===== config.mk =====
export PLATFORM = ihp-sg13g2
export DESIGN_NAME = alu_muldiv_sequencer_flat
export DESIGN_NICKNAME = d
export VERILOG_FILES = /design/src/rtl/alu_muldiv_sequencer_pkg.sv /design/src/rtl/alu_muldiv_sequencer_if.sv /design/src/rtl/alu_muldiv_sequencer_step.sv /design/src/rtl/alu_muldiv_sequencer.sv /design/src/flat_wrapper.sv
export SDC_FILE = /design/constraint.sdc
export NUM_CORES = 1
export LEC_CHECK = 0
export BUFFER_PORTS_ARGS = -buffer_cell sg13g2_buf_2
export CAP_MARGIN = 25
export CORE_AREA = 20 20 172 250
export DETAILED_ROUTE_END_ITERATION = 10
export DIE_AREA = 0 0 192 270
export PLACE_DENSITY_LB_ADDON = 0.3
export RECOVER_POWER = 25
export SETUP_SLACK_MARGIN = 0.05
export SKIP_CTS_REPAIR_TIMING = 1
export SLEW_MARGIN = 20
export SYNTH_ARGS = -nofsm -noshare
export SYNTH_HDL_FRONTEND = slang
export SYNTH_SLANG_ARGS = --single-unit

===== constraint.sdc =====
create_clock -name clk -period 3.1 [get_ports clk]
set_input_delay 0.775 -clock clk [delete_from_list [all_inputs] [get_ports clk]]
set_output_delay 0.775 -clock clk [all_outputs]
set_load 0.01 [all_outputs]

===== src/rtl/alu_muldiv_sequencer_pkg.sv =====
// Shared constants for the multiply/divide sequencer: FSM states, operation codes, ALU opcodes.
// MULDIV_SIGNED_EN enables the ABS/NEG states used for signed operation.
package alu_muldiv_sequencer_pkg;

  localparam logic [3:0]  DefaultAddOpx = 4'h1;
  localparam logic [3:0]  DefaultSubOpx = 4'h2;
  localparam int unsigned DefaultSteps  = 16;

  typedef enum logic [2:0] {
    StIdle = 3'd0,
    StRun  = 3'd1,
    StZdiv = 3'd2,
    StFin  = 3'd3,
    StAbs  = 3'd4,
    StNeg  = 3'd5
  } state_e;

  typedef enum logic {
    OpMul = 1'b0,
    OpDiv = 1'b1
  } op_e;

endpackage


===== src/rtl/alu_muldiv_sequencer_if.sv =====
// Command, result and shared-ALU handshake signals of the multiply/divide sequencer.
// MULDIV_SIGNED_EN adds the signed_op command bit.
interface alu_muldiv_sequencer_if;
  logic        start;
  logic        op;
  logic [15:0] opa;
  logic [15:0] opb;
`ifdef MULDIV_SIGNED_EN
  logic        signed_op;
`endif
  logic        busy;
  logic        done;
  logic [15:0] result_lo;
  logic [15:0] result_hi;
  logic        div_zero;
  logic        alu_req;
  logic        alu_gnt;
  logic [3:0]  seq_alu_opx;
  logic [15:0] seq_alua;
  logic [15:0] seq_alub;
  logic [15:0] alu_r;
  logic        alu_carry;

`ifdef MULDIV_SIGNED_EN
  modport slave (
    input  start, op, opa, opb, signed_op, alu_gnt, alu_r, alu_carry,
    output busy, done, result_lo, result_hi, div_zero, alu_req, seq_alu_opx, seq_alua, seq_alub
  );
  modport master (
    output start, op, opa, opb, signed_op, alu_gnt, alu_r, alu_carry,
    input  busy, done, result_lo, result_hi, div_zero, alu_req, seq_alu_opx, seq_alua, seq_alub
  );
`else
  modport slave (
    input  start, op, opa, opb, alu_gnt, alu_r, alu_carry,
    output busy, done, result_lo, result_hi, div_zero, alu_req, seq_alu_opx, seq_alua, seq_alub
  );
  modport master (
    output start, op, opa, opb, alu_gnt, alu_r, alu_carry,
    input  busy, done, result_lo, result_hi, div_zero, alu_req, seq_alu_opx, seq_alua, seq_alub
  );
`endif
endinterface


===== src/rtl/alu_muldiv_sequencer_step.sv =====
// Combinational next-H/L logic for one shift-and-add multiply step or one restoring divide step.
// The ALU sum/difference and raw carry/borrow arrive from outside in the same cycle.
module muldiv_step_datapath (
  input  logic        op_div_i,
  input  logic [15:0] h_i,
  input  logic [15:0] l_i,
  input  logic [15:0] alu_r_i,
  input  logic        alu_carry_i,
  output logic [15:0] alu_a_o,
  output logic [15:0] h_o,
  output logic [15:0] l_o
);

  logic [15:0] shifted;
  logic        q;

  always_comb begin
    shifted = {h_i[14:0], l_i[15]};
    // A set top bit means the shifted partial remainder already exceeds any 16-bit divisor.
    q       = h_i[15] | ~alu_carry_i;
    if (op_div_i) begin
      alu_a_o = shifted;
      h_o     = q ? alu_r_i : shifted;
      l_o     = {l_i[14:0], q};
    end else begin
      alu_a_o = h_i;
      if (l_i[0]) begin
        h_o = {alu_carry_i, alu_r_i[15:1]};
        l_o = {alu_r_i[0], l_i[15:1]};
      end else begin
        h_o = {1'b0, h_i[15:1]};
        l_o = {h_i[0], l_i[15:1]};
      end
    end
  end

endmodule


===== src/rtl/alu_muldiv_sequencer.sv =====
// Multi-cycle unsigned 16x16 multiply / 16/16 divide sequencer borrowing the shared ALU via REQ/GNT.
// Define MULDIV_SIGNED_EN for signed operation (ABS before RUN, NEG after it).
module alu_muldiv_sequencer
  import alu_muldiv_sequencer_pkg::*;
#(
  parameter logic [3:0]  AddOpx = DefaultAddOpx,
  parameter logic [3:0]  SubOpx = DefaultSubOpx,
  parameter int unsigned Steps  = DefaultSteps
) (
  input logic                   clk,
  input logic                   reset,
  alu_muldiv_sequencer_if.slave bus
);

  localparam int unsigned     CntW    = $clog2(Steps + 1);
  localparam logic [CntW-1:0] LastCnt = CntW'(Steps - 1);

  state_e          state_q, state_d;
  op_e             op_q, op_d;
  logic [15:0]     h_q, h_d, l_q, l_d, m_q, m_d;
  logic [CntW-1:0] cnt_q, cnt_d;
  logic            div_zero_q, div_zero_d;
  logic [15:0]     res_hi_q, res_lo_q;

  logic            alu_req;
  logic [3:0]      alu_opx;
  logic [15:0]     alu_a, alu_b;
  logic [15:0]     step_alu_a, step_h, step_l;

`ifdef MULDIV_SIGNED_EN
  logic signed_q, signed_d;
  logic sgn_a_q, sgn_a_d, sgn_b_q, sgn_b_d;
  logic neg_phase_q, neg_phase_d;
  logic borrow_q, borrow_d;
  logic neg_lo, neg_hi;

  assign neg_lo = sgn_a_q ^ sgn_b_q;
  assign neg_hi = (op_q == OpDiv) ? sgn_a_q : (sgn_a_q ^ sgn_b_q);
`endif

  muldiv_step_datapath u_step (
    .op_div_i    (op_q == OpDiv),
    .h_i         (h_q),
    .l_i         (l_q),
    .alu_r_i     (bus.alu_r),
    .alu_carry_i (bus.alu_carry),
    .alu_a_o     (step_alu_a),
    .h_o         (step_h),
    .l_o         (step_l)
  );

  always_comb begin
    state_d    = state_q;
    op_d       = op_q;
    h_d        = h_q;
    l_d        = l_q;
    m_d        = m_q;
    cnt_d      = cnt_q;
    div_zero_d = div_zero_q;
    alu_req    = 1'b0;
    alu_opx    = '0;
    alu_a      = '0;
    alu_b      = '0;
`ifdef MULDIV_SIGNED_EN
    signed_d    = signed_q;
    sgn_a_d     = sgn_a_q;
    sgn_b_d     = sgn_b_q;
    neg_phase_d = neg_phase_q;
    borrow_d    = borrow_q;
`endif
    unique case (state_q)
      StIdle: begin
        if (bus.start) begin
          h_d        = '0;
          l_d        = bus.opa;
          m_d        = bus.opb;
          cnt_d      = '0;
          op_d       = op_e'(bus.op);
          div_zero_d = 1'b0;
`ifdef MULDIV_SIGNED_EN
          signed_d = bus.signed_op;
          sgn_a_d  = bus.signed_op & bus.opa[15];
          sgn_b_d  = bus.signed_op & bus.opb[15];
`endif
          if ((op_e'(bus.op) == OpDiv) && (bus.opb == '0)) begin
            state_d = StZdiv;
`ifdef MULDIV_SIGNED_EN
          end else if (bus.signed_op) begin
            state_d = StAbs;
`endif
          end else begin
            state_d = StRun;
          end
        end
      end
      StRun: begin
        alu_req = 1'b1;
        alu_opx = (op_q == OpDiv) ? SubOpx : AddOpx;
        alu_a   = step_alu_a;
        alu_b   = m_q;
        if (bus.alu_gnt) begin
          h_d   = step_h;
          l_d   = step_l;
          cnt_d = cnt_q + CntW'(1);
          if (cnt_q == LastCnt) begin
            state_d = StFin;
`ifdef MULDIV_SIGNED_EN
            if (signed_q && neg_lo) begin
              state_d     = StNeg;
              neg_phase_d = 1'b0;
              borrow_d    = 1'b0;
            end else if (signed_q && neg_hi) begin
              state_d     = StNeg;
              neg_phase_d = 1'b1;
              borrow_d    = 1'b0;
            end
`endif
          end
        end
      end
      StZdiv: begin
        h_d        = l_q;
        l_d        = '1;
        div_zero_d = 1'b1;
        state_d    = StFin;
      end
      StFin: begin
        state_d = StIdle;
      end
`ifdef MULDIV_SIGNED_EN
      StAbs: begin
        // The ALU forms |A| as 0-A; |B| is negated locally so ABS costs a single cycle.
        alu_req = 1'b1;
        alu_opx = SubOpx;
        alu_b   = l_q;
        if (bus.alu_gnt) begin
          if (sgn_a_q) l_d = bus.alu_r;
          if (sgn_b_q) m_d = ~m_q + 16'd1;
          state_d = StRun;
        end
      end
      StNeg: begin
        alu_req = 1'b1;
        alu_opx = SubOpx;
        if (!neg_phase_q) begin
          alu_b = l_q;
          if (bus.alu_gnt) begin
            l_d      = bus.alu_r;
            borrow_d = (op_q == OpMul) & bus.alu_carry;
            if (neg_hi) neg_phase_d = 1'b1;
            else        state_d     = StFin;
          end
        end else begin
          // 0-H-borrow is formed as 16'hFFFF-H when the low half borrowed.
          alu_a = borrow_q ? 16'hFFFF : 16'h0000;
          alu_b = h_q;
          if (bus.alu_gnt) begin
            h_d     = bus.alu_r;
            state_d = StFin;
          end
        end
      end
`endif
      default: begin
        state_d = StIdle;
      end
    endcase
  end

  always_ff @(posedge clk) begin
    if (reset) begin
      state_q    <= StIdle;
      op_q       <= OpMul;
      h_q        <= '0;
      l_q        <= '0;
      m_q        <= '0;
      cnt_q      <= '0;
      div_zero_q <= 1'b0;
      res_hi_q   <= '0;
      res_lo_q   <= '0;
`ifdef MULDIV_SIGNED_EN
      signed_q    <= 1'b0;
      sgn_a_q     <= 1'b0;
      sgn_b_q     <= 1'b0;
      neg_phase_q <= 1'b0;
      borrow_q    <= 1'b0;
`endif
    end else begin
      state_q    <= state_d;
      op_q       <= op_d;
      h_q        <= h_d;
      l_q        <= l_d;
      m_q        <= m_d;
      cnt_q      <= cnt_d;
      div_zero_q <= div_zero_d;
      // FIN always falls back to IDLE, so this only fires on the FIN entry edge.
      if (state_d == StFin) begin
        res_hi_q <= h_d;
        res_lo_q <= l_d;
      end
`ifdef MULDIV_SIGNED_EN
      signed_q    <= signed_d;
      sgn_a_q     <= sgn_a_d;
      sgn_b_q     <= sgn_b_d;
      neg_phase_q <= neg_phase_d;
      borrow_q    <= borrow_d;
`endif
    end
  end

  assign bus.busy        = (state_q != StIdle) && (state_q != StFin);
  assign bus.done        = (state_q == StFin);
  assign bus.result_lo   = res_lo_q;
  assign bus.result_hi   = res_hi_q;
  assign bus.div_zero    = div_zero_q;
  assign bus.alu_req     = alu_req;
  assign bus.seq_alu_opx = alu_opx;
  assign bus.seq_alua    = alu_a;
  assign bus.seq_alub    = alu_b;

endmodule


===== src/flat_wrapper.sv =====
// flat-port wrapper written by rule: the top's interface ports become plain ports
module alu_muldiv_sequencer_flat import alu_muldiv_sequencer_pkg::*;
#(
  parameter logic [3:0]  AddOpx = DefaultAddOpx,
  parameter logic [3:0]  SubOpx = DefaultSubOpx,
  parameter int unsigned Steps  = DefaultSteps
)
  (clk, reset, bus_start, bus_op, bus_opa, bus_opb, bus_alu_gnt, bus_alu_r, bus_alu_carry, bus_busy, bus_done, bus_result_lo, bus_result_hi, bus_div_zero, bus_alu_req, bus_seq_alu_opx, bus_seq_alua, bus_seq_alub);
  alu_muldiv_sequencer_if bus_i ();
  input logic clk;
  input logic reset;
  input wire logic [$bits(bus_i.start)-1:0] bus_start;
  input wire logic [$bits(bus_i.op)-1:0] bus_op;
  input wire logic [$bits(bus_i.opa)-1:0] bus_opa;
  input wire logic [$bits(bus_i.opb)-1:0] bus_opb;
  input wire logic [$bits(bus_i.alu_gnt)-1:0] bus_alu_gnt;
  input wire logic [$bits(bus_i.alu_r)-1:0] bus_alu_r;
  input wire logic [$bits(bus_i.alu_carry)-1:0] bus_alu_carry;
  output wire logic [$bits(bus_i.busy)-1:0] bus_busy;
  output wire logic [$bits(bus_i.done)-1:0] bus_done;
  output wire logic [$bits(bus_i.result_lo)-1:0] bus_result_lo;
  output wire logic [$bits(bus_i.result_hi)-1:0] bus_result_hi;
  output wire logic [$bits(bus_i.div_zero)-1:0] bus_div_zero;
  output wire logic [$bits(bus_i.alu_req)-1:0] bus_alu_req;
  output wire logic [$bits(bus_i.seq_alu_opx)-1:0] bus_seq_alu_opx;
  output wire logic [$bits(bus_i.seq_alua)-1:0] bus_seq_alua;
  output wire logic [$bits(bus_i.seq_alub)-1:0] bus_seq_alub;
  assign bus_i.start = bus_start;
  assign bus_i.op = bus_op;
  assign bus_i.opa = bus_opa;
  assign bus_i.opb = bus_opb;
  assign bus_i.alu_gnt = bus_alu_gnt;
  assign bus_i.alu_r = bus_alu_r;
  assign bus_i.alu_carry = bus_alu_carry;
  assign bus_busy = bus_i.busy;
  assign bus_done = bus_i.done;
  assign bus_result_lo = bus_i.result_lo;
  assign bus_result_hi = bus_i.result_hi;
  assign bus_div_zero = bus_i.div_zero;
  assign bus_alu_req = bus_i.alu_req;
  assign bus_seq_alu_opx = bus_i.seq_alu_opx;
  assign bus_seq_alua = bus_i.seq_alua;
  assign bus_seq_alub = bus_i.seq_alub;
  alu_muldiv_sequencer #(.AddOpx(AddOpx), .SubOpx(SubOpx), .Steps(Steps)) u_core (.clk(clk), .reset(reset), .bus(bus_i));
endmodule

# After elaboration in Yosys (flattened, before gate mapping)
# Cells that the tools add are included.
# totals
out_inout_bits	72
register_bits	90
# op_classes
n_bitwise	2
n_eq_ne	8
muxes	27
reduce_logical	10
add_sub_neg	1
# ops
operator	count
16-bit 2-to-1 mux	12
16-bit case mux with 3 select lines	2
16-bit zero test	1
5-bit 2-to-1 mux	2
5-bit case mux with 2 select lines	1
3-bit by 2-bit equality test with 1-bit output, second input constant	3
3-bit 2-to-1 mux	3
3-bit case mux with 3 select lines	1
5-bit by 1-bit adder with 5-bit output, second input constant	1
5-bit by 4-bit equality test with 1-bit output, second input constant	1
2-bit 2-to-1 mux	2
4-bit 2-to-1 mux	1
2-bit != test, second input constant	2
2-bit AND reduction	2
2-bit nonzero test	2
3-bit by 1-bit equality test with 1-bit output, second input constant	1
3-bit zero test	1
3-bit by 2-bit != test with 1-bit output, second input constant	1
3-bit AND reduction	1
3-bit nonzero test	1
1-bit logical AND	2
1-bit 2-to-1 mux	2
1-bit case mux with 2 select lines	1
1-bit NOT	1
1-bit bitwise OR	1

# Depth between registers and ports, before layout
# Gate-level depths: netlist of run 1.
# logic_depth
ltp_word	6
ltp_mapped	10
ltp_nobuf	6

# By module
# A second synthesis of run 1 with hierarchy kept.
# hier_totals
cells_unflattened	581
hier_area_um2	9997.1
# modules_own_cells
mod	seq_area_each_um2	area_each_um2	cells_per_inst	n_inst
alu_muldiv_sequencer	4360.0	8358.7	485	1
muldiv_step_datapath	0.0	1638.4	96	1

# Worst setup path before layout of run 1
# OpenSTA, ideal clock, no wires.
# synth_path
path_type	input-to-reg
startpoint	input port bus_alu_carry
endpoint	register u_core.res_hi_q[10] (netlist: u_core.bus.result_hi[10])
path_buffers	2
slack_ns	1.430
stages	7
setup_time_ns	0.129
t_arrival_ns	1.541
required_time_ns	2.971
path_cell_list	nand2b_1 > buf_4 > buf_4 > mux2_1 > mux2_1 > a221oi_1 > a21oi_1
# synth_via
elab_chain_cells	6
# synth_lines
element	line_no	rtl
from (decl)	flat_wrapper.sv:18	input wire logic [$bits(bus_i.alu_carry)-1:0] bus_alu_carry;
1-bit NOT	alu_muldiv_sequencer_step.sv:20	q = h_i[15] | ~alu_carry_i;
1-bit bitwise OR	alu_muldiv_sequencer_step.sv:20	
16-bit 2-to-1 mux	alu_muldiv_sequencer_step.sv:23	h_o = q ? alu_r_i : shifted;
16-bit 2-to-1 mux	alu_muldiv_sequencer_step.sv:21	if (op_div_i) begin
16-bit 2-to-1 mux	alu_muldiv_sequencer.sv:101	if (bus.alu_gnt) begin
16-bit case mux with 3 select lines	alu_muldiv_sequencer.sv:71	unique case (state_q)
to (signal assigned)	alu_muldiv_sequencer.sv:179	res_hi_q <= '0;
to (signal assigned)	alu_muldiv_sequencer.sv:198	res_hi_q <= h_d;
to (decl)	alu_muldiv_sequencer.sv:23	logic [15:0] res_hi_q, res_lo_q;
# Every way passes these cells.
# A chain may end at the register's enable or synchronous reset.

# Worst setup path in the final report of run 1
# layout_path
startpoint	register u_core.op_q
endpoint	output port bus_seq_alua[6]
# layout_via
elab_chain_cells	2
# layout_lines
element	line_no	rtl
from (decl)	alu_muldiv_sequencer.sv:19	op_e op_q, op_d;
from (signal assigned)	alu_muldiv_sequencer.sv:173	op_q <= OpMul;
from (signal assigned)	alu_muldiv_sequencer.sv:190	op_q <= op_d;
16-bit 2-to-1 mux	alu_muldiv_sequencer_step.sv:21	
16-bit 2-to-1 mux	alu_muldiv_sequencer.sv:71	
to (decl)	flat_wrapper.sv:26	output wire logic [$bits(bus_i.seq_alua)-1:0] bus_seq_alua;
# Every way passes these cells.

==> results of run 1 <==
[worst register-to-register path: stages, from the launching register on]
cell,delay [ns]
dfrbpq_1,0.24
nand2b_1,0.21
inv_2,0.14
and2_1,0.23
buf_1,0.23
buf_1,0.23
a221oi_1,0.14
a21oi_1,0.09
[cells in the final DEF (no fill, tap or decap)]
cell type	instances
a21o_1	2
a21oi_1	76
a221oi_1	17
a22oi_1	4
and2_1	36
and3_1	3
buf_1	99
buf_16	16
buf_2	94
buf_8	1
dfrbpq_1	89
inv_1	26
inv_2	1
mux2_1	62
nand2_1	68
nand2_2	1
nand2b_1	38
nand3_1	29
nand3b_1	3
nand4_1	1
nor2_1	53
nor2_2	2
nor2b_1	3
nor3_1	11
nor3_2	21
nor4_1	4
nor4_2	1
o21ai_1	33
or4_1	2
tiehi	89
tielo	2
xor2_1	2
[cell families after synthesis]
kind of cell | after synthesis | share of synthesized area (%)
xor+xnor | 2 | 0.286
mux | 62 | 11.1
simple gates | 276 | 24.6
other cells | 2 | 0.143
buf+inv | 83 | 8.05
compound gates | 132 | 12.9
flops | 89 | 43.0
[through the flow]
step / instance area (sq um) / setup slack [ns] / utilization [%] / total power, mW / hold WS [ns]
final: 12400 / 0.954 / 36.2 / 3.02 / 0.294
after global routing: 12400 / 0.769 / 36.2 / 3.11 / 0.314
after CTS: 12500 / 0.901 / 36.3 / 3.04 / 0.295
after detailed placement: 11700 / 0.984 / 34.0 / 1.87 / 0.287
after global placement: 11700 / 1.01 / 34.0 / 1.87 / 0.285
after floorplan: 10800 / 1.43 / - / 1.80 / 0.277
[state kept, by name (all words and copies together), names as in the netlist]
register / count
u_core.cnt_q: 5
u_core.h_q: 16
u_core.l_q: 16
u_core.bus.div_zero: 1
u_core.bus.result_lo: 16
u_core.m_q: 16
u_core.state_q: 2
u_core.op_q: 1
u_core.bus.result_hi: 16
[worst max path at each step]
stage | from | to | slack (ns) | cells after the start
after floorplan | bus_alu_carry | u_core.bus.result_hi[10]$_SDFFE_PP0P_ | 1.43 | 7
after global placement | bus_start | u_core.m_q[9]$_SDFFE_PP0P_ | 1.01 | 8
after detailed placement | bus_alu_gnt | u_core.bus.result_hi[11]$_SDFFE_PP0P_ | 0.98 | 8
after CTS | u_core.op_q$_SDFFE_PP0P_ | bus_seq_alua[6] | 0.90 | 6
after global routing | u_core.op_q$_SDFFE_PP0P_ | bus_seq_alua[7] | 0.77 | 6
final | u_core.op_q$_SDFFE_PP0P_ | bus_seq_alua[6] | 0.95 | 6
[final cells by class]
type	count	area, sq um	share of cell area (%)
clock buffer	17	749	6.02
tie	91	660	5.31
timing repair buffer	193	1570	12.6
inverter	20	111	0.889
clock inverter	7	38.1	0.306
sequential	89	4360	35.0
multi-input combinational	472	4960	39.8
[layer usage]
| metal | global-route usage (%) | part of all wire (%) |
|---|---|---|
| Metal2 | 17.1 | 55 |
| Metal5 | 0 | 0.028 |
| Metal3 | 9.54 | 42 |
| Metal4 | 0.0599 | 2.8 |
[synthesized netlist by cell type]
| cell type | number |
|---|---|
| nand2b_1 | 38 |
| nand2_1 | 68 |
| dfrbpq_1 | 89 |
| buf_4 | 9 |
| nand2_2 | 1 |
| nor3_1 | 11 |
| nor4_2 | 1 |
| nor2b_1 | 3 |
| nand3_1 | 29 |
| buf_16 | 2 |
| nor2_1 | 53 |
| nor4_1 | 4 |
| and3_1 | 3 |
| inv_1 | 19 |
| a21oi_1 | 76 |
| tiehi | 1 |
| tielo | 1 |
| and2_1 | 36 |
| a221oi_1 | 17 |
| a21o_1 | 2 |
| buf_2 | 14 |
| nor3_2 | 21 |
| o21ai_1 | 33 |
| buf_8 | 5 |
| or4_1 | 2 |
| nor2_2 | 2 |
| xor2_1 | 2 |
| inv_2 | 1 |
| nand4_1 | 1 |
| a22oi_1 | 4 |
| nand3b_1 | 3 |
| mux2_1 | 62 |
| buf_1 | 33 |
[power groups by stage]
stage / combinational (mW) / clock (mW) / sequential, mW
2_1_floorplan: 0.179 / 0 / 1.62
3_3_place_gp: 0.247 / 0 / 1.63
3_5_place_dp: 0.247 / 0 / 1.63
4_1_cts: 0.248 / 1.18 / 1.61
5_1_grt: 0.277 / 1.22 / 1.62
6_report: 0.248 / 1.16 / 1.61
==> results.md, run 1 <==
* Unrepaired setup endpoints after global routing: no
* Clk slew on worst S/H paths at 0.03 ns
* Reg2reg end: u_core.bus.result_hi[6]$_SDFFE_PP0P_
* Final TNS setup at 0 ns
* Max Cap Viol at 0
* Area grow syn2layout at 22.7%
* Reg2reg path depth at 7
* GRT Total Usage at 6.48%
* Synth Instances at 646
* Fin crit share at 69.2%
* Register area share after synthesis at 43.0%
* Metal3 wire len at 10300 um
* FMAX at 466 MHz
* Worst-Margin Slew at 0.280 ns
* Pleak at 1410 nW
* Die Y at 270 um
* Cells on Worst Hold Path at 2
* CP max FO at 8
* Number of cell rows at 60
* Sw Ratio at 17.8%
* Fillers at 2330
* Hold crit path type: flip-flop to flip-flop
* CTS Buf Count at 17
* First drt pass iteration count at 5
* Wl on Metal2 at 13700 um
* Final Wtd Congestion at 0.508
* CP endpoint kind: output port
* I/O pins at 126
* Fin. Hold Viols at 0
* Failing checks: max-fanout violations
* Fin cells at 889
* Latest clock arrival within the worst-skew pair at 0.30 ns
* Clk pwr share at 38.3%
* Psw at 0.536 mW
* First-pass GRT wire length at 37400 um
* Die area at 51800 sq um
* Crit path top cell by count: buf_1
* Mean Syn Cell Area at 15.7 sq um
* CP bufs+invs at 4
* First DRT Iteration DRCs at 252
* Vias in the first global route at 5191
* Tapcells at 0
* Sink Count at 89
* Slew headroom at 88.8%
* Mapped cell area at 10100 sq um
* Global route overflow at 0
* Peak VDD IR at 0.0100 V
* Initial antenna violation count at 0
* Synth warn at 1
* Nets at 938
* HPWL Detailed at 20000 um
* Placed insts at 865
* Worst Path Required at 2.32 ns
* CP startpoint kind: flip-flop
* Max-fanout violation count at 1
* PwrDens at 242 nW/um^2
* Setup violators final at 0
* Slowest cell on the critical path: dfrbpq_1
* Dominant delay contributor by cell family on the critical path: buffers and inverters
* RR Startpoint: u_core.state_q[0]$_SDFF_PP0_
* Vias per cell at 5.67
* Core area at 34400 sq um
* Outcome: finished, violations left
* Yosys top cell by area: dfrbpq_1
* H-tree Lvls at 4
* Crit Path Category: flip-flop to output port
* Wire per inst at 27.8 um
* Yosys cell types at 33
* Slowest stage delay, CP at 0.27 ns
* Proportion of layout cells with a drive suffix above 1 at 15.4%
* Period minus WS final at 2.15 ns
* Synth area leaders: dfrbpq_1 (43%), mux2_1 (11%), a21oi_1 (6.8%)
* DRT Wirelength at 24700 um
* Crit path cell chain: buf_1, buf_1, buf_1, nand2b_1, a21oi_1, buf_2
* Critical path arrival at 1.37 ns
* Int Power at 2.48 mW
* Max-slew violations at 0
* Root Driver: buf_8
* Flop pwr share at 53.5%
* Pin count of the biggest net entering global routing at 17
* Hold path endpoint: u_core.m_q[0]$_SDFFE_PP0P_
* Total number of vias at 5042
* Combinational power share at 8.2%
* Ant diodes at 0
* Antenna Nets Post-Route at 0
* Worst hold start: u_core.m_q[0]$_SDFFE_PP0P_
* R2r setup slk at 1.48 ns
* Final Skew at 0.00533 ns
* DR DRC count at 0
* CTS tree: done
* Die X-Extent at 192 um
* Metal4 layer wire length in the routed design at 701 um
* Area share of the largest cell type after synthesis at 43.0%
* Max clock buf depth at 2
* Initial Utilization at 29.5%
* FF+latch count, synth at 89
* PortBufs at 123
No activity file was read; power rests on OpenSTA's default activity.
==> run 2, diff against run 1 <==
- clock period: 3.1 -> 2 ns (I/O delays scaled with it)
==> results.md, run 2 (same netlist as run 1, synthesis figures left out) <==
* Slew headroom at 87.5% (-1.3 points)
* PwrDens at 374 nW/um^2 (+54%)
* CP endpoint kind: output port
* First-pass GRT wire length at 36800 um (-1.7%)
* Total number of vias at 4941 (-2.0%)
* Max Cap Viol at 0 (unchanged)
* Hold crit path type: flip-flop to flip-flop
* Peak VDD IR at 0.0188 V (+88%)
* Number of cell rows at 60 (unchanged)
* Pin count of the biggest net entering global routing at 17 (unchanged)
* CP max FO at 8 (unchanged)
* Pleak at 1410 nW (+0.34%)
* CTS tree: done
* Reg2reg end: u_core.bus.result_lo[1]$_SDFFE_PP0P_
* Core area at 34400 sq um (unchanged)
* Post-placement setup slack at 0.264 ns (-0.720 ns)
* Wire per inst at 27.6 um (-0.58%)
* Max-fanout violation count at 1 (unchanged)
* First DRT Iteration DRCs at 267 (+6.0%)
* Tapcells at 0 (unchanged)
* I/O pins at 126 (unchanged)
* Vias per cell at 5.50 (-3.0%)
* Worst setup path endpoint: bus_seq_alua[11]
* Vias in the first global route at 5013 (-3.4%)
* Max clock buf depth at 2 (unchanged)
* DRT Wirelength at 24800 um (+0.43%)
* Outcome: finished, violations left
* Fin. Hold Viols at 0 (unchanged)
* Global route overflow at 0 (unchanged)
* Fin crit share at 88.2%
* Final TNS setup at 0 ns (unchanged)
* Antenna Nets Post-Route at 0 (unchanged)
* CTS Buf Count at 17 (unchanged)
* Area grow syn2layout at 23.4%
* Ant diodes at 0 (unchanged)
* Most common cell after layout, fill and taps aside: buf_1
* CP startpoint: u_core.state_q[0]$_SDFF_PP0_
* Final Skew at 0.00675 ns (+0.00142 ns)
* Root Driver: buf_8
* Max-slew violations at 0 (unchanged)
* Critical path arrival at 1.26 ns (-0.11 ns)
* Failing checks: max-fanout violations
* Final Wtd Congestion at 0.507 (-0.33%)
* Die X-Extent at 192 um (unchanged)
* Proportion of layout cells with a drive suffix above 1 at 14.8% (-0.60 points)
* Worst Setup Slack, final at 0.236 ns (-0.718 ns)
* RR Startpoint: u_core.state_q[0]$_SDFF_PP0_
* Most frequent cells in the layout: buf_1 (111), buf_2 (90), dfrbpq_1 (89), tiehi (89), a21oi_1 (76)
* Reg2reg path depth at 8 (+1)
* Die area at 51800 sq um (unchanged)
* Nets at 947 (+0.96%)
* Initial Utilization at 29.5% (unchanged)
* Setup violators final at 0 (unchanged)
* Crit Path Category: flip-flop to output port
* H-tree Lvls at 4 (unchanged)
* PortBufs at 123 (unchanged)
* GRT Total Usage at 6.46% (-0.021 points)
* Unrepaired setup endpoints after global routing: no
* Period minus WS final at 1.76 ns
* Worst Path Required at 1.50 ns (-0.82 ns)
* Clk slew on worst S/H paths at 0.03 ns (about the same)
* FMAX at 567 MHz
* First drt pass iteration count at 4 (-1)
* Sink Count at 89 (unchanged)
* Worst-Margin Slew at 0.314 ns (+0.0332 ns)
* DR DRC count at 0 (unchanged)
* CP startpoint kind: flip-flop
* Latest clock arrival within the worst-skew pair at 0.30 ns (about the same)
* Die Y at 270 um (unchanged)
* HPWL Detailed at 20400 um (+1.7%)
* Initial antenna violation count at 0 (unchanged)
* R2r setup slk at 0.38 ns (-1.10 ns)
-- run 2: cell types whose count changed in the layout (fill, tap and decap cells not counted), sizes merged --
cell	delta
buf	+9
-- run 2: how the worst min path moves through the flow --
stage,startpoint,cells past startpoint,end
floorplan,u_core.m_q[0]$_SDFFE_PP0P_,2,u_core.m_q[0]$_SDFFE_PP0P_
global placement,u_core.m_q[0]$_SDFFE_PP0P_,2,u_core.m_q[0]$_SDFFE_PP0P_
detailed placement,u_core.m_q[2]$_SDFFE_PP0P_,2,u_core.m_q[2]$_SDFFE_PP0P_
CTS,u_core.m_q[2]$_SDFFE_PP0P_,2,u_core.m_q[2]$_SDFFE_PP0P_
global route,u_core.m_q[15]$_SDFFE_PP0P_,2,u_core.m_q[15]$_SDFFE_PP0P_
finish,u_core.m_q[13]$_SDFFE_PP0P_,2,u_core.m_q[13]$_SDFFE_PP0P_
-- run 2: final cells by class --
type / instances / area [sq um]
inverters: 20 / 111
tie cells: 91 / 660
fillers: 2297 / 21900
clock buffers: 17 / 749
clock inverters: 7 / 38.1
flip-flops and latches: 89 / 4360
multi-input cells: 472 / 4950
repair buffers: 202 / 1650
-- run 2: critical path, cell delays in order, from the launching register on --
cell      delay [ns]
dfrbpq_1        0.26
nand2b_1        0.11
buf_1           0.20
buf_1           0.18
a21oi_1         0.11
buf_2           0.11
-- run 2: power breakdown --
group / switching [mW] / total [mW] / internal [mW]
sequential: 0.0331 / 2.50 / 2.47
clock: 0.585 / 1.79 / 1.21
combinational: 0.217 / 0.388 / 0.171
total: 0.836 / 4.68 / 3.85
-- run 2: routing by layer --
layer | track usage [%] | up-vias | wire length [um]
Metal5 | 0 | - | 0
Metal4 | 0 | 0 | 533
Metal3 | 9.54 | 83 | 10300
Metal2 | 17.1 | 2174 | 14000
Metal1 | - | 2684 | -
-- run 2: through the flow --
stage | power (mW) | util (%) | cells | instance area [sq um] | hold slack, ns
final | 4.68 | 36.4 | 898 | 12500 | 0.294
after floorplan | 2.78 | - | 735 | 10800 | 0.277
after CTS | 4.72 | 36.6 | 898 | 12600 | 0.297
after global routing | 4.84 | 36.4 | 898 | 12500 | 0.314
after detailed placement | 2.91 | 34.3 | 874 | 11800 | 0.289
after global placement | 2.91 | 34.3 | 874 | 11800 | 0.286
==> run 3, diff against run 2 <==
- clock period: 2 -> 2.1 ns (I/O delays scaled with it)
==> results.md, run 3 (same netlist as run 1, synthesis figures left out) <==
* GRT Total Usage at 6.47% (+0.013 points)
* Max Cap Viol at 0 (unchanged)
* I/O pins at 126 (unchanged)
* Peak VDD IR at 0.0122 V (-35%)
* PortBufs at 123 (unchanged)
* Int Power at 3.66 mW (-4.7%)
* Vias in the first global route at 5199 (+3.7%)
* Failing checks: max-fanout violations
* Dominant delay contributor by cell family on the critical path: buffers and inverters
* Proportion of layout cells with a drive suffix above 1 at 15.0% (+0.14 points)
* Antenna Nets Post-Route at 0 (unchanged)
* First-pass GRT wire length at 37000 um (+0.63%)
* Die Y at 270 um (unchanged)
* Fin crit share at 89.4%
* Reg2reg end: u_core.h_q[9]$_SDFF_PP0_
* First drt pass iteration count at 4 (unchanged)
* Total number of vias at 4973 (+0.65%)
* Critical path arrival at 1.35 ns (+0.09 ns)
* R2r setup slk at 0.41 ns (+0.03 ns)
* Max-fanout violation count at 1 (unchanged)
* CP endpoint kind: output port
* Area grow syn2layout at 23.1%
* Final Skew at 0.0122 ns (+0.00543 ns)
* Most common cell after layout, fill and taps aside: buf_1
* Sink Count at 89 (unchanged)
* Fin util at 36.3% (-0.063 points)
* Metal4 layer wire length in the routed design at 715 um (+34%)
* Crit path cell chain: buf_1, buf_1, buf_1, and2_1, buf_2
* Initial Utilization at 29.5% (unchanged)
* Global route overflow at 0 (unchanged)
* Worst Path Required at 1.57 ns (+0.07 ns)
* First DRT Iteration DRCs at 208 (-22%)
* Worst-Margin Slew at 0.313 ns (-0.000252 ns)
* CP max FO at 8 (unchanged)
* Fin. Hold Viols at 0 (unchanged)
* Core area at 34400 sq um (unchanged)
* Wire per inst at 27.5 um (-0.56%)
* Slowest stage delay, CP at 0.23 ns (-0.03 ns)
* Reg2reg path depth at 8 (unchanged)
* CP startpoint kind: flip-flop
* HPWL Detailed at 20100 um (-1.2%)
* Clk slew on worst S/H paths at 0.03 ns (about the same)
* Slew headroom at 87.5% (about the same)
* Period minus WS final at 1.88 ns
* Sw Ratio at 17.7% (-0.15 points)
* Unrepaired setup endpoints after global routing: no
* Pleak at 1410 nW (-0.35%)
* Slowest cell on the critical path: dfrbpq_1
* Worst hold start: u_core.m_q[12]$_SDFFE_PP0P_
* Hold crit path type: flip-flop to flip-flop
* CTS Buf Count at 17 (unchanged)
* Ant diodes at 0 (unchanged)
* Crit Path Category: flip-flop to output port
* PwrDens at 356 nW/um^2 (-4.8%)
* Outcome: finished, violations left
* Final Power at 4.45 mW (-4.9%)
* Crit path top cell by count: buf_1
* CP bufs+invs at 4 (+1)
* Tapcells at 0 (unchanged)
* Nets at 945 (-0.21%)
* Most frequent cells in the layout: buf_1 (107), buf_2 (92), dfrbpq_1 (89), tiehi (89), a21oi_1 (76)
* Die area at 51800 sq um (unchanged)
* Vias per cell at 5.55 (+0.87%)
* DRT Wirelength at 24600 um (-0.79%)
* Die X-Extent at 192 um (unchanged)
* Max clock buf depth at 2 (unchanged)
* Wl on Metal2 at 13500 um (-3.3%)
* Pin count of the biggest net entering global routing at 17 (unchanged)
* Final Wtd Congestion at 0.507 (+0.12%)
* Root Driver: buf_8
* Flop pwr share at 53.5% (about the same)
* Hold path endpoint: u_core.m_q[12]$_SDFFE_PP0P_
* H-tree Lvls at 4 (unchanged)
* Combinational power share at 8.3% (about the same)
* Clk pwr share at 38.2% (about the same)
* Initial antenna violation count at 0 (unchanged)
* Final TNS setup at 0 ns (unchanged)
* Number of cell rows at 60 (unchanged)
* FMAX at 533 MHz
* Max-slew violations at 0 (unchanged)
* DR DRC count at 0 (unchanged)
* RR Startpoint: u_core.state_q[0]$_SDFF_PP0_
* Psw at 0.788 mW (-5.7%)
* Metal3 wire len at 10300 um (+0.65%)
* Latest clock arrival within the worst-skew pair at 0.30 ns (about the same)
* CTS tree: done
* Setup violators final at 0 (unchanged)
* Cells on Worst Hold Path at 2 (unchanged)
run 3: cell type report:
cell class                 count  area, sq um
multi-input combinational    472         4950
inverter                      20          109
timing repair buffer         200         1630
clock inverter                 7         38.1
fill                        2321        21900
tie                           91          660
clock buffer                  17          749
sequential                    89         4360
run 3: worst max-delay path by stage:
stage                                       endpoint                          from  depth (start not counted)
6_report                                    bus_done  u_core.state_q[0]$_SDFF_PP0_                          5
5_1_grt                                     bus_done  u_core.state_q[0]$_SDFF_PP0_                          5
4_1_cts                                     bus_done  u_core.state_q[0]$_SDFF_PP0_                          5
3_5_place_dp   u_core.bus.result_hi[12]$_SDFFE_PP0P_                   bus_alu_gnt                          8
3_3_place_gp   u_core.bus.result_hi[12]$_SDFFE_PP0P_                   bus_alu_gnt                          8
2_1_floorplan  u_core.bus.result_hi[10]$_SDFFE_PP0P_                 bus_alu_carry                          7
run 3: power groups by stage:
stage          logic, mW  registers [mW]  clock network, mW
2_1_floorplan      0.264            2.39                  0
3_3_place_gp       0.370            2.40                  0
3_5_place_dp       0.369            2.40                  0
4_1_cts            0.371            2.38               1.74
5_1_grt            0.413            2.39               1.80
6_report           0.369            2.38               1.70
run 3: tightest hold or removal path, stage by stage, from the launching register on:
cell,delay (ns)
dfrbpq_1,0.17
nand2_1,0.03
a21oi_1,0.05
run 3: per-stage QoR:
| step | worst slack (ns) | cell area (sq um) | hold slack (ns) | cells |
|---|---|---|---|---|
| after CTS | 0.182 | 12600 | 0.298 | 896 |
| after detailed placement | 0.286 | 11800 | 0.289 | 872 |
| after global placement | 0.317 | 11800 | 0.285 | 872 |
| after floorplan | 0.680 | 10800 | 0.277 | 735 |
| final | 0.222 | 12500 | 0.293 | 896 |
| after global routing | 0.119 | 12500 | 0.306 | 896 |
run 3: layer usage:
layer	vias up	GRT usage [%]	part of all wire, %
Metal1	2679	-	-
Metal3	104	9.71	42
Metal2	2185	17.0	55
Metal4	5	0	2.9
Metal5	-	0	0.073
